<file path="config.mk">
export PLATFORM = asap7
export DESIGN_NAME = pool_window_gather
export DESIGN_NICKNAME = d
export VERILOG_FILES = /design/src/rtl/pool_window_gather.sv
export SDC_FILE = /design/constraint.sdc
export NUM_CORES = 1
export LEC_CHECK = 0
export BUFFER_PORTS_ARGS = -buffer_cell BUFx3_ASAP7_75t_R
export CAP_MARGIN = 5
export CORE_ASPECT_RATIO = 0.5
export CORE_MARGIN = 2.5
export CORE_UTILIZATION = 59
export CORNER = BC
export DETAILED_ROUTE_END_ITERATION = 8
export PLACE_DENSITY = 0.82
export SLEW_MARGIN = 10
export SYNTH_ARGS = -nofsm -noshare
export SYNTH_HDL_FRONTEND = slang
export SYNTH_SLANG_ARGS = --single-unit
</file>
<file path="constraint.sdc">
# times in ps, capacitances in fF
create_clock -name clk -period 210 [get_ports clk]
set_input_delay 10.5 -clock clk [delete_from_list [all_inputs] [get_ports clk]]
set_output_delay 10.5 -clock clk [all_outputs]
set_load 5 [all_outputs]
</file>
<file path="src/rtl/pool_window_gather.sv">
`default_nettype none
// ============================================================================
// Module      : pool_window_gather
// Description : Gathers non-overlapping 2x2 windows from a row-major IL.FL
//               activation stream using a one-row line buffer and hands each
//               window to the pooling stage, paced by its idle indication.
//               Optional macro POOL_WINDOW_COUNT_EN adds the win_cnt output.
// Revision    : 1.0 - initial release
// ============================================================================
module pool_window_gather #(
    parameter int IL    = 4,
    parameter int FL    = 16,
    parameter int SIZE  = 4,
    parameter int ROW_W = 4,
    parameter int ROW_H = 4
) (
    input  logic                          clk,
    input  logic                          reset,
    input  logic [IL+FL-1:0]              din,
    input  logic                          din_valid,
    output logic                          din_ready,
    input  logic [1:0]                    mode_in,
    input  logic                          pool_idle,
    output logic [SIZE-1:0][IL+FL-1:0]    im,
    output logic                          input_ready,
    output logic [1:0]                    mode,
    output logic                          frame_done
`ifdef POOL_WINDOW_COUNT_EN
    ,
    output logic [$clog2(ROW_W*ROW_H/4+1)-1:0] win_cnt
`endif
);

    localparam int c_dw = IL + FL;
    localparam int c_cw = $clog2(ROW_W);
    localparam int c_rw = $clog2(ROW_H);

    localparam logic [c_cw-1:0] c_col_last = c_cw'(ROW_W - 1);
    localparam logic [c_cw-1:0] c_col_one  = c_cw'(1);
    localparam logic [c_rw-1:0] c_row_last = c_rw'(ROW_H - 1);
    localparam logic [c_rw-1:0] c_row_one  = c_rw'(1);

    // Elaboration-time guards on the geometry this block supports.
    if (SIZE != 4) begin : g_bad_size
        $error("pool_window_gather: SIZE must be 4");
    end
    if ((ROW_W < 2) || (ROW_W % 2 != 0)) begin : g_bad_row_w
        $error("pool_window_gather: ROW_W must be even and >= 2");
    end
    if ((ROW_H < 2) || (ROW_H % 2 != 0)) begin : g_bad_row_h
        $error("pool_window_gather: ROW_H must be even and >= 2");
    end

    typedef enum logic [1:0] {
        S_IDLE = 2'd0,
        S_TOP  = 2'd1,
        S_BOT  = 2'd2
    } state_t;

    state_t                    r_state;
    state_t                    w_state_nxt;

    logic                      r_rdy_en;
    logic                      r_pending;
    logic                      r_last;
    logic [1:0]                r_guard;
    logic [c_cw-1:0]           r_col;
    logic [c_rw-1:0]           r_row;
    logic [1:0]                r_mode;
    logic [SIZE-1:0][c_dw-1:0] r_im;
    logic [c_dw-1:0]           r_line_buf [ROW_W];
    logic [c_dw-1:0]           r_left;

    logic                      w_accept;
    logic                      w_issue;
    logic                      w_row_end;
    logic                      w_frame_end;

    // Input is refused whenever a window is waiting, whatever the state.
    assign din_ready   = r_rdy_en & ~r_pending;
    assign w_accept    = din_valid & din_ready;
    assign w_issue     = r_pending & pool_idle & (r_guard == 2'd0);
    assign w_row_end   = (r_col == c_col_last);
    assign w_frame_end = (r_row == c_row_last);

    assign input_ready = w_issue;
    assign frame_done  = w_issue & r_last;
    assign im          = r_im;
    assign mode        = r_mode;

    always_ff @(posedge clk or negedge reset) begin
        if (!reset) begin
            r_state <= S_IDLE;
        end else begin
            r_state <= w_state_nxt;
        end
    end

    always_comb begin
        w_state_nxt = r_state;
        case (r_state)
            S_IDLE: begin
                if (w_accept) begin
                    w_state_nxt = S_TOP;
                end
            end
            S_TOP: begin
                if (w_accept && w_row_end) begin
                    w_state_nxt = S_BOT;
                end
            end
            S_BOT: begin
                if (w_accept && w_row_end) begin
                    w_state_nxt = w_frame_end ? S_IDLE : S_TOP;
                end
            end
            default: begin
                w_state_nxt = S_IDLE;
            end
        endcase
    end

    always_ff @(posedge clk or negedge reset) begin
        if (!reset) begin
            r_rdy_en  <= 1'b0;
            r_pending <= 1'b0;
            r_last    <= 1'b0;
            r_guard   <= 2'd0;
            r_col     <= '0;
            r_row     <= '0;
            r_mode    <= 2'd0;
            r_im      <= '0;
        end else begin
            r_rdy_en <= 1'b1;

            // The guard keeps a second issue away until pool_idle has had
            // time to reflect the pooling stage going busy.
            if (w_issue) begin
                r_pending <= 1'b0;
                r_guard   <= 2'd2;
            end else if (r_guard != 2'd0) begin
                r_guard <= r_guard - 2'd1;
            end

            if (w_accept) begin
                case (r_state)
                    S_IDLE: begin
                        r_mode <= mode_in;
                        r_col  <= c_col_one;
                        r_row  <= '0;
                    end
                    S_TOP: begin
                        if (w_row_end) begin
                            r_col <= '0;
                            r_row <= r_row + c_row_one;
                        end else begin
                            r_col <= r_col + c_col_one;
                        end
                    end
                    S_BOT: begin
                        if (r_col[0]) begin
                            r_im[0]   <= r_line_buf[r_col - c_col_one];
                            r_im[1]   <= r_line_buf[r_col];
                            r_im[2]   <= r_left;
                            r_im[3]   <= din;
                            r_pending <= 1'b1;
                            r_last    <= w_row_end & w_frame_end;
                        end
                        if (w_row_end) begin
                            r_col <= '0;
                            r_row <= w_frame_end ? '0 : (r_row + c_row_one);
                        end else begin
                            r_col <= r_col + c_col_one;
                        end
                    end
                    default: begin
                        r_col <= '0;
                        r_row <= '0;
                    end
                endcase
            end
        end
    end

    // Line buffer and left-pixel holder carry no reset; their contents are
    // always rewritten before they are read into a window.
    always_ff @(posedge clk) begin
        if (w_accept) begin
            if (r_state == S_IDLE) begin
                r_line_buf[0] <= din;
            end else if (r_state == S_TOP) begin
                r_line_buf[r_col] <= din;
            end else if (!r_col[0]) begin
                r_left <= din;
            end
        end
    end

`ifdef POOL_WINDOW_COUNT_EN
    logic [$clog2(ROW_W*ROW_H/4+1)-1:0] r_win_cnt;

    always_ff @(posedge clk or negedge reset) begin
        if (!reset) begin
            r_win_cnt <= '0;
        end else if (w_accept && (r_state == S_IDLE)) begin
            r_win_cnt <= '0;
        end else if (w_issue) begin
            r_win_cnt <= r_win_cnt + 1'b1;
        end
    end

    assign win_cnt = r_win_cnt;
`endif

endmodule
`default_nettype wire

</file>
### After elaboration in Yosys (flattened, before gate mapping)

Memories as Yosys holds them, arrays and structs flattened. A register that Yosys moved wholly into a read port is not among the register bits.
Index checks and enable logic that the tools add are counted.

* bits in registers: 73
* RAM bits: 80
* bits of input ports: 26
* word-level logic and storage cells: 76
* memories: 1

* $add $sub $neg: 4
* equal/unequal tests: 9
* mux-type cells: 27
* bitwise gates (word level): 10
* reductions and logical operators: 14

Memories
* r_line_buf: words 4, bits a word 20, rd ports 2, clocked after memory_dff 2, write ports 1, line 71 `logic [c_dw-1:0] r_line_buf [ROW_W];`

Operator list (number)
* two-way mux 2 bit: 10
* two-way mux 20 bit: 1
* OR reduction 20 bit: 1
* two-way mux 1 bit: 13
* != test 2 bit, second input constant: 5
* AND reduction 3 bit: 3
* case mux 2 bit (2 select lines): 2
* AND 1 bit: 6
* equality test 2 bit, second input constant: 3
* case mux 2 bit (3 select lines): 1
* adder 2 x 1 -> 2 bit, second input constant: 2
* zero test 2 bit: 2
* NOT 1 bit: 4
* AND reduction 4 bit: 1
* nonzero test 2 bit: 2
* subtractor 2 x 1 -> 2 bit, second input constant: 2
* equality test 2 x 1 -> 1 bit, second input constant: 1
* zero test 1 bit: 2
* AND reduction 2 bit: 1
* OR reduction 2 bit: 1
* logical AND 1 bit: 1

### Depth between registers and ports, before layout

Gate-level depths: netlist of the first run.

* depth in word-level cells: 7
* mapped depth: 7

### Worst setup path after synthesis of the first run

OpenSTA, ideal clock, no wires.

* kind: register to register
* start: register r_rdy_en
* end: register r_im, in the netlist im[67]
* data arrival time: 161.8 ps
* data required time: 195.3 ps
* path slack: 33.5 ps
* stages on the path, launching flop included: 7
* clock period less this slack: 176.5 ps
* path through: DFFASRHQNx1 > INVx2 > AND4x2 > BUFx4f > BUFx3 > AND3x1 > AO21x2

* word-level cells in the longest chain between the ends: 3

Ends and longest elaborated chain
* from (decl): line 63 `logic r_rdy_en;`
* from (signal assigned): line 125 `r_rdy_en <= 1'b0;`
* from (signal assigned): line 134 `r_rdy_en <= 1'b1;`
* AND 1 bit: line 80 `assign din_ready = r_rdy_en & ~r_pending;`
* AND 1 bit: line 81 `assign w_accept = din_valid & din_ready;`
* AND reduction 3 bit (no source line)
* to (decl): line 70 `logic [SIZE-1:0][c_dw-1:0] r_im;`

Every way passes these cells.
A chain may end at the register's enable or synchronous reset.

### Worst setup path in the final report of the first run

* start: register r_col[0]
* end: register r_im, in the netlist im[21], read port of r_line_buf

* word-level cells in the longest chain between the ends: 1

Ends and longest elaborated chain
* from (decl): line 67 `logic [c_cw-1:0] r_col;`
* from (signal assigned): line 149 `r_col <= c_col_one;`
* from (signal assigned): line 157 `r_col <= r_col + c_col_one;`
* from (signal assigned): line 173 `r_col <= r_col + c_col_one;`
* AND reduction 3 bit (no source line)

Several ways; a longest one is shown, not always the timed one.

==> results of run 1 <==
-- layer usage --
metal	track usage (%)	vias up	part of all wire, %
M1	-	3855	-
M2	18.5	5526	32
M3	19.2	789	52
M4	2.77	120	13
M5	2.06	0	2.9
M6	0	0	0
M7	0	-	0
-- Yosys cell counts (all sizes together) --
library cell / instances
INV: 175
AO21: 127
AND3: 100
DFFHQN: 100
DFFASRHQN: 93
NAND2: 87
BUF: 82
OA211: 80
NOR2: 44
OA21: 43
OR4: 42
AOI21: 19
AND2: 8
OR3: 6
AND5: 4
AND4: 3
AO32: 3
OAI21: 2
AO221: 1
AO22: 1
OR2: 1
TIEHI: 1
XOR2: 1
-- state kept, by name (all words and copies together) (netlist names) --
| signal | flops |
|---|---|
| im | 80 |
| r_line_buf | 80 |
| r_left | 20 |
| mode | 2 |
| r_col | 2 |
| r_guard | 2 |
| r_row | 2 |
| r_state | 2 |
| r_last | 1 |
| r_pending | 1 |
| r_rdy_en | 1 |
-- cells by family (layout without fill, tap and decap cells) --
family          count (synthesis)  after routing  share of synthesized area [%]
simple gates                  295            295                           20.1
compound gates                276            276                           20.7
buf+inv                       257            454                           11.3
flops                         193            193                           47.7
other cells                     1             94                         0.0324
xor+xnor                        1              1                          0.119
-- power by group --
group | internal, µW | switching [µW]
Clock | 941 | 553
Sequential | 2550 | 447
Combinational | 1750 | 1990
Total | 5230 | 2990
-- per-stage QoR --
| stage | instance area (µm²) | hold WS (ps) | utilization (%) | total power [µW] |
|---|---|---|---|---|
| floorplan | 139 | -6.40 | - | 5840 |
| global placement | 148 | 24.6 | 67.6 | 6560 |
| detailed placement | 148 | 24.8 | 67.6 | 6610 |
| CTS | 162 | 0.820 | 74.2 | 8220 |
| global route | 162 | 1.89 | 74.2 | 8460 |
| finish | 162 | 3.31 | 74.2 | 8220 |
-- cell type report --
class                      instances  share of cell area (%)
sequential                       193                    39.7
timing repair buffer             247                    13.2
clock buffer                      26                    4.27
multi-input combinational        572                    34.0
inverter                         175                    4.77
tap                               76                    1.36
tie                               94                    2.53
clock inverter                     6                   0.224
-- how the worst max path moves through the flow --
stage                       endpoint  cells after the start       from
final                         im[21]                      6   r_col[0]
after global routing          im[34]                      5   r_rdy_en
after CTS                 r_left[17]                      7  r_pending
after detailed placement      im[34]                      4  r_pending
after global placement        im[34]                      4  r_pending
after floorplan               im[67]                      6   r_rdy_en
-- critical path, stage by stage (launching register included) --
cell	delay, ps
DFFASRHQNx1	42
BUFx6f	20
BUFx24	22
NAND2x1	28
OA211x2	23
OR4x1	14
OA21x2	16
-- what timing repair did --
item	CTS	global route
hold buffers	95	0
endpoints found under the setup margin	1	23
hold endpoints to repair	165	0
pin swaps	0	0
setup buffers	2	2
gates cloned	0	0
==> impl_metrics.toml, run 1 <==
[floorplan]
dieArea_um2 = 414
core_area_um2 = 219
die_h_um = 15.7
start_util_pct = 61.7
io_pins = 111
die_w_um = 26.4
fp-row-count = 38

[cts]
clk_pin_slew_ps = 11
cts_resized = 0
h-tree-depth = 4
cts_tree = "done"
cts_buffers = 17
clk-insertion-delay-late_ps = 62
root_buffer = "BUFx8"
cts_buffer_depth = 2
clock_sinks = 193

[logic_synthesis]
syn_inst = 1023
ys_seq_elements = 193
yosysWarnings = 1
synth_top_area_share_pct = 26.1
syn_area_um2 = 135
ys_top_cells_by_area = "DFFASRHQNx1, DFFHQNx1, AO21x1"
yosysTopAreaCell = "DFFASRHQNx1"
synth.distinct_cells = 32
ys_seq_area_share_pct = 47.7
avgSynthCellArea_um2 = 0.132

[worst_setup_path]
crit_type = "flop to flop"
timing.rr.start = "r_col[0]"
required_ps = 255
arrival_ps = 264
critical_path.endpoint_type = "flop"
r2r-end = "im[21]"
reg2regPathDepth = 6
cp-start-kind = "flop"
reg2reg_slack_ps = -8
path_max_fanout = 66

[drt]
first_pass_iters = 4
wl_m3_mm = 1.60
via_per_inst = 7.41
vias = 10300
antenna_left = 0
route.detailed.drc = 0
m2_length_um = 985
m4WireLength_um = 393
drt_iter0_drc = 294
wl_per_cell_um = 2.21
wl_mm = 3.06

[placed_design]
port_buffers = 110
place_ws_ps = 16.9
place_congestion = 0.570
place_inst = 1258
dp_hpwl_mm = 2.06

[sta]
hold_violations = 0
fmax_mhz = 4580
layout_min_cycle_time_ps = 218
slew_headroom_pct = 60.0
worst_slack_ps = -8.24
rsz0062_at_grt = "no"
period_share_pct = 104
worst_pin_slew_ps = 128
maxSlewViolCount = 0
tns_ps = -30.2
finClkSkew_ps = 5.13
setup_viol = 10

[run_status]
status = "finished with violations"
violations = "setup timing"

[global_routing]
grt_pass1_vias = 9403
grt_pass1_wl_mm = 4.78
grt_max_degree = 67
overflow = 0
grt_usage_pct = 8.83

[layout]
fin_cells = 1389
syn_to_final_growth_pct = 20.4
layout_common_cells = "INVx1, BUFx3, AO21x1"
fillCellCount = 1036
drive_gt1_share_pct = 32.4
multiInputGateArea_um2 = 55.2
register_area_um2 = 64.4
fin_nets = 1326
diodes = 0
final_common_cell = "INVx1"

[worst_hold_path]
min_from = "pool_idle"
hp-class = "primary input to flop"
hold_end = "r_guard[1]"
min_delay_path_depth = 5

[power]
power_density_mw_per_mm2 = 50600
ir_drop_mv = 23.2
leakage_uw = 0.0934

[job]
maxCapViolations = 0
Power figures use the tool's default switching activity.
==> inputs of run 2 (changes only) <==
--- a/config.mk
+++ b/config.mk
@@ -5,6 +5,7 @@
 export SDC_FILE = /design/constraint.sdc
 export NUM_CORES = 1
 export LEC_CHECK = 0
+export ABC_AREA = 1
 export BUFFER_PORTS_ARGS = -buffer_cell BUFx3_ASAP7_75t_R
 export CAP_MARGIN = 5
 export CORE_ASPECT_RATIO = 0.5
@@ -12,7 +13,7 @@
 export CORE_UTILIZATION = 59
 export CORNER = BC
 export DETAILED_ROUTE_END_ITERATION = 8
-export PLACE_DENSITY = 0.82
+export PLACE_DENSITY = 0.81
 export SLEW_MARGIN = 10
 export SYNTH_ARGS = -nofsm -noshare
 export SYNTH_HDL_FRONTEND = slang
==> run 2 against run 1 <==
  * Hold slack lost 3.8 ps
  * Via count increased by 11%
  * Largest cell class is now multi-input combinational cells
  * Global-route usage decreased by 0.13 points
  * The flow finishes with violations (hold timing)
  * Critical path type is now flop to primary output
  * Sequential cell count is the same
  * Register-to-register slack gained 11 ps
==> impl_metrics.toml, run 2 <==
[power]
leakage_uw = 0.117
power.share.clock_pct = 17.5
switching_share_pct = 44.4
power_frac_seq_pct = 32.1
p_comb_share_pct = 50.4
ir_drop_mv = 20.2
power_switching_uw = 3580
p_int_uw = 4480
power.total_uw = 8060
power_density_mw_per_mm2 = 41100

[worst_setup_path]
setup.worst_path.end = "frame_done"
reg2reg_slack_ps = 3
cp-startpoint = "r_pending"
path_max_fanout = 4
r2r-end = "im[32]"
required_ps = 200
reg2regPathDepth = 8
timing.rr.start = "r_state[1]"
cp-start-kind = "flop"
crit_type = "flop to primary output"
critical_path.endpoint_type = "primary output"
arrival_ps = 198

[sta]
slew_headroom_pct = 65.0
layout_min_cycle_time_ps = 208
fmax_mhz = 4810
finClkSkew_ps = 6.89
setup_viol = 0
worst_pin_slew_ps = 112
fin_hold_ws_ps = -0.460
hold_violations = 1
period_share_pct = 99.1
maxSlewViolCount = 0

[logic_synthesis]
ys_async_sr_fraction_pct = 48.2
synth.distinct_cells = 28
ys_seq_elements = 193
ys_top_cells_by_area = "DFFASRHQNx1, NAND2x1, DFFHQNx1"
yosysWarnings = 1
synth_top_area_share_pct = 21.0
yosysTopAreaCell = "DFFASRHQNx1"
avgSynthCellArea_um2 = 0.130
synth-main-ff-cell = "DFFHQNx1"
ys_seq_area_share_pct = 38.3
syn_inst = 1292
post-synth-top-count-cell = "NAND2x1"
syn_area_um2 = 168
synth_common_cells = "NAND2x1, INVx1, OAI21x1"

[drt]
m2_length_mm = 1.21
wl_mm = 3.48
wl_per_cell_um = 2.11
first_pass_iters = 6
m4WireLength_um = 332
via_per_inst = 6.95
vias = 11500
wl_m3_mm = 1.85
route.detailed.drc = 0
antenna_left = 0
drt_iter0_drc = 171

[cts]
root_buffer = "BUFx8"
h-tree-depth = 4
clk-insertion-delay-late_ps = 63
cts_tree = "done"
clk_pin_slew_ps = 12
clock_sinks = 193
cts_buffer_depth = 2
cts_buffers = 17

[floorplan]
fp-row-count = 43
io_pins = 111
die_h_um = 16.9
dieArea_um2 = 489
core_area_um2 = 276
start_util_pct = 60.8
die_w_um = 28.9

[global_routing]
grt_pass1_vias = 10800
overflow = 0
grt_max_degree = 69
grt_pass1_wl_mm = 5.51
grt_usage_pct = 8.70

[run_status]
status = "finished with violations"
violations = "hold timing"

[placed_design]
port_buffers = 110
place_congestion = 0.553
dp_hpwl_mm = 2.51

[layout]
layout_common_cells = "NAND2x1, INVx1, OAI21x1"
syn_to_final_growth_pct = 16.7
final_common_cell = "NAND2x1"
fin_nets = 1577
diodes = 0
drive_gt1_share_pct = 20.8
fillCellCount = 1338

[worst_hold_path]
hp-class = "primary input to async pin"

[job]
maxCapViolations = 0
==> run 2: kinds of logic (layout without fill, tap and decap cells) <==
family / Yosys count / count (layout) / synth area share [%]
other: 1 / 94 / 0.0260
XOR/XNOR: 2 / 2 / 0.191
AND/OR/NAND/NOR: 552 / 552 / 34.4
flip-flops: 193 / 193 / 38.3
AO/OA/AOI/OAI: 239 / 239 / 16.3
adder cells (fa/ha/maj): 1 / 1 / 0.0781
buffers and inverters: 304 / 483 / 10.6
==> run 2: layout make-up <==
class,instances,area [µm²],share of cell area [%]
Multi-Input combinational cell,794,86.2,43.9
Sequential cell,193,64.4,32.8
Timing Repair Buffer,252,23.1,11.8
Inverter,199,8.85,4.51
Clock buffer,23,5.99,3.06
Tie cell,94,4.11,2.10
Tap cell,86,2.51,1.28
Clock inverter,9,0.948,0.483
==> run 2: power by group through the flow <==
stage | logic, µW | clock network [µW] | registers, µW
floorplan | 3310 | 0 | 2570
global placement | 3930 | 0 | 2620
detailed placement | 4000 | 0 | 2630
CTS | 4050 | 1420 | 2590
global route | 4240 | 1460 | 2610
finish | 4060 | 1410 | 2580
==> run 2: worst min path at each step <==
stage	start	end	slack (ps)	cells past startpoint
global placement	reset	im[67]	18	1
detailed placement	reset	im[65]	18	1
floorplan	reset	im[0]	-6	0
global route	reset	im[0]	0.1	5
CTS	din[10]	im[70]	0.04	5
finish	reset	im[20]	-0.5	5
==> run 2: per-stage QoR <==
stage | cell area (µm²) | utilization, % | cells | TNS, ps | setup WS, ps
2_1_floorplan | 172 | - | 1385 | 0 | 23.4
3_3_place_gp | 182 | 65.9 | 1528 | 0 | 8.86
3_5_place_dp | 182 | 65.9 | 1528 | 0 | 5.82
4_1_cts | 195 | 70.6 | 1643 | 0 | 5.31
5_1_grt | 196 | 70.9 | 1650 | -2.79 | -2.79
6_report | 196 | 70.9 | 1650 | 0 | 1.99
==> run 2: metal layers <==
| metal | vias to the layer above | GRT usage [%] | share of wire [%] |
|---|---|---|---|
| M5 | 0 | 1.71 | 2.6 |
| M7 | - | 0 | 0 |
| M3 | 634 | 18.9 | 53 |
| M1 | 4371 | - | - |
| M4 | 107 | 2.19 | 9.5 |
| M6 | 0 | 0 | 0 |
| M2 | 6354 | 19.1 | 35 |
==> run 2: repair_timing <==
item | 4_1_cts | 5_1_grt
gates resized for setup | 0 | 5
hold buffers | 83 | 2
hold endpoints to repair | 217 | 2
setup buffers | 0 | 5
setup endpoints to repair | 0 | 26
==> run 2: worst max-delay path: stages (launching register included) <==
cell and delay [ps]:
DFFASRHQNx1 54, INVx1 18, AND4x2 33, AND2x2 17
BUFx4f 15
==> inputs of run 3 (changes only) <==
--- a/config.mk
+++ b/config.mk
@@ -8,12 +8,12 @@
 export ABC_AREA = 1
 export BUFFER_PORTS_ARGS = -buffer_cell BUFx3_ASAP7_75t_R
 export CAP_MARGIN = 5
-export CORE_ASPECT_RATIO = 0.5
 export CORE_MARGIN = 2.5
 export CORE_UTILIZATION = 59
 export CORNER = BC
 export DETAILED_ROUTE_END_ITERATION = 8
 export PLACE_DENSITY = 0.81
+export RECOVER_POWER = 50
 export SLEW_MARGIN = 10
 export SYNTH_ARGS = -nofsm -noshare
 export SYNTH_HDL_FRONTEND = slang
==> constraint.sdc (replaced) <==
# times in ps, capacitances in fF
create_clock -name clk -period 200 [get_ports clk]
set_input_delay 10 -clock clk [delete_from_list [all_inputs] [get_ports clk]]
set_output_delay 10 -clock clk [all_outputs]
set_load 5 [all_outputs]
==> run 3 against run 2 <==
  * The flow finishes with violations (setup timing)
  * Power up 1.3%
  * Sequential share of layout area is 0.15 points lower
  * First-iteration DRC count grew 36%
  * Clock power shrank 16%
  * Utilization up 0.30 points
  * Sequential power grew 4%
  * Via count barely moved
  * Clock skew down 2.0 ps
  * Routed wire length grew 2.4%
  * Register-to-register slack got worse by 7 ps
  * Count of clock-buffer cells in the layout did not move
==> impl_metrics.toml, run 3 (synthesis results as in run 2) <==
[run_status]
status = "finished with violations"
violations = "setup timing"

[power]
power.total_uw = 8160
ir_drop_mv = 14.5
power_density_mw_per_mm2 = 41400
leakage_uw = 0.116

[sta]
worst_slack_ps = -3.32
slew_headroom_pct = 50.1
layout_min_cycle_time_ps = 203
hold_violations = 0
setup_viol = 2
rsz0062_at_grt = "no"
tns_ps = -6.18
maxSlewViolCount = 0
finClkSkew_ps = 4.85
fmax_mhz = 4920
period_share_pct = 102
worst_pin_slew_ps = 160

[global_routing]
grt_pass1_wl_mm = 5.63
overflow = 0
grt_usage_pct = 9.10
grt_pass1_vias = 10600
grt_max_degree = 46

[worst_hold_path]
min_delay_path_depth = 6
hp-class = "primary input to flop"
hold_end = "mode[1]"
min_from = "din_valid"

[placed_design]
place_congestion = 0.548
port_buffers = 110
dp_hpwl_mm = 2.65

[floorplan]
fp-row-count = 61
start_util_pct = 60.7
core_area_um2 = 277
die_h_um = 21.9
dieArea_um2 = 478
die_w_um = 21.9
io_pins = 111

[cts]
clock_sinks = 193
root_buffer = "BUFx4"
h-tree-depth = 4
cts_buffers = 17
cts_tree = "done"
cts_buffer_depth = 2
clk_pin_slew_ps = 15
clk-insertion-delay-late_ps = 64

[layout]
register_area_um2 = 64.4
fin_nets = 1607
syn_to_final_growth_pct = 17.3
drive_gt1_share_pct = 22.3
fillCellCount = 1430
layout_common_cells = "NAND2x1, INVx1, OAI21x1"
final_common_cell = "NAND2x1"
diodes = 0
multiInputGateArea_um2 = 86.1
final_util_pct = 71.2

[drt]
vias = 11500
drt_iter0_drc = 232
via_per_inst = 6.69
first_pass_iters = 4
route.detailed.drc = 0
wl_per_cell_um = 2.08
antenna_left = 0
wl_mm = 3.57

[worst_setup_path]
arrival_ps = 262
path_max_fanout = 45
timing.rr.start = "r_col[0]"
crit_type = "flop to flop"
reg2regPathDepth = 6
r2r-end = "im[28]"
reg2reg_slack_ps = -3
required_ps = 258
cp-start-kind = "flop"
critical_path.endpoint_type = "flop"

[job]
maxCapViolations = 0
==> run 3: repair_timing <==
item,4_1_cts,5_1_grt
setup endpoints to repair,2,103
setup buffers,2,4
pin swaps,0,1
hold buffers,96,1
gates resized for setup,1,2
cloned,0,0
endpoints found under the hold margin,217,2
==> run 3: worst max-delay path by stage <==
stage	start	end	slack [ps]
after floorplan	r_pending	r_line_buf[3][0]	13
after global placement	r_state[0]	r_line_buf[2][3]	5
after detailed placement	r_state[0]	r_line_buf[2][5]	-0.02
after CTS	r_pending	im[45]	0.3
after global routing	r_col[0]	im[45]	0.5
final	r_col[0]	im[28]	-3
==> run 3: layer usage <==
layer | track usage (%) | wire length (µm) | vias to the layer above
M4 | 3.04 | 437 | 69
M1 | - | - | 4431
M2 | 21.8 | 1360 | 6303
M6 | 0 | 0 | 0
M7 | 0 | 0 | -
M3 | 17.8 | 1700 | 672
M5 | 1.75 | 77 | 2
==> run 3: final cells by class <==
type | count | area share [%]
Sequential cell | 193 | 32.7
Tie cell | 94 | 2.09
Clock inverter | 9 | 0.525
Clock buffer | 23 | 2.22
Tap cell | 122 | 1.81
Timing Repair Buffer | 282 | 12.4
Multi-Input combinational cell | 794 | 43.7
Inverter | 199 | 4.49
==> run 3: power breakdown <==
group | switching [µW] | internal [µW] | leakage (µW)
Sequential | 282 | 2410 | 0.0260
Clock | 561 | 633 | 0.00474
Combinational | 2880 | 1400 | 0.0851
Total | 3720 | 4440 | 0.116
==> run 3: critical path, stage by stage (launching register included) <==
cell,delay [ps]
DFFASRHQNx1,51
INVx3,16
BUFx6f,21
NAND2x1,32
AOI21x1,11
OAI21x1,17
NAND2x1,8
==> run 3: stage by stage <==
stage	setup slack, ps	hold slack [ps]	instances	area, µm²
2_1_floorplan	13.4	-6.90	1385	172
3_3_place_gp	4.98	18.8	1581	184
3_5_place_dp	-0.0155	18.7	1581	184
4_1_cts	0.266	0.185	1711	197
5_1_grt	0.543	4.47	1716	197
6_report	-3.32	6.07	1716	197
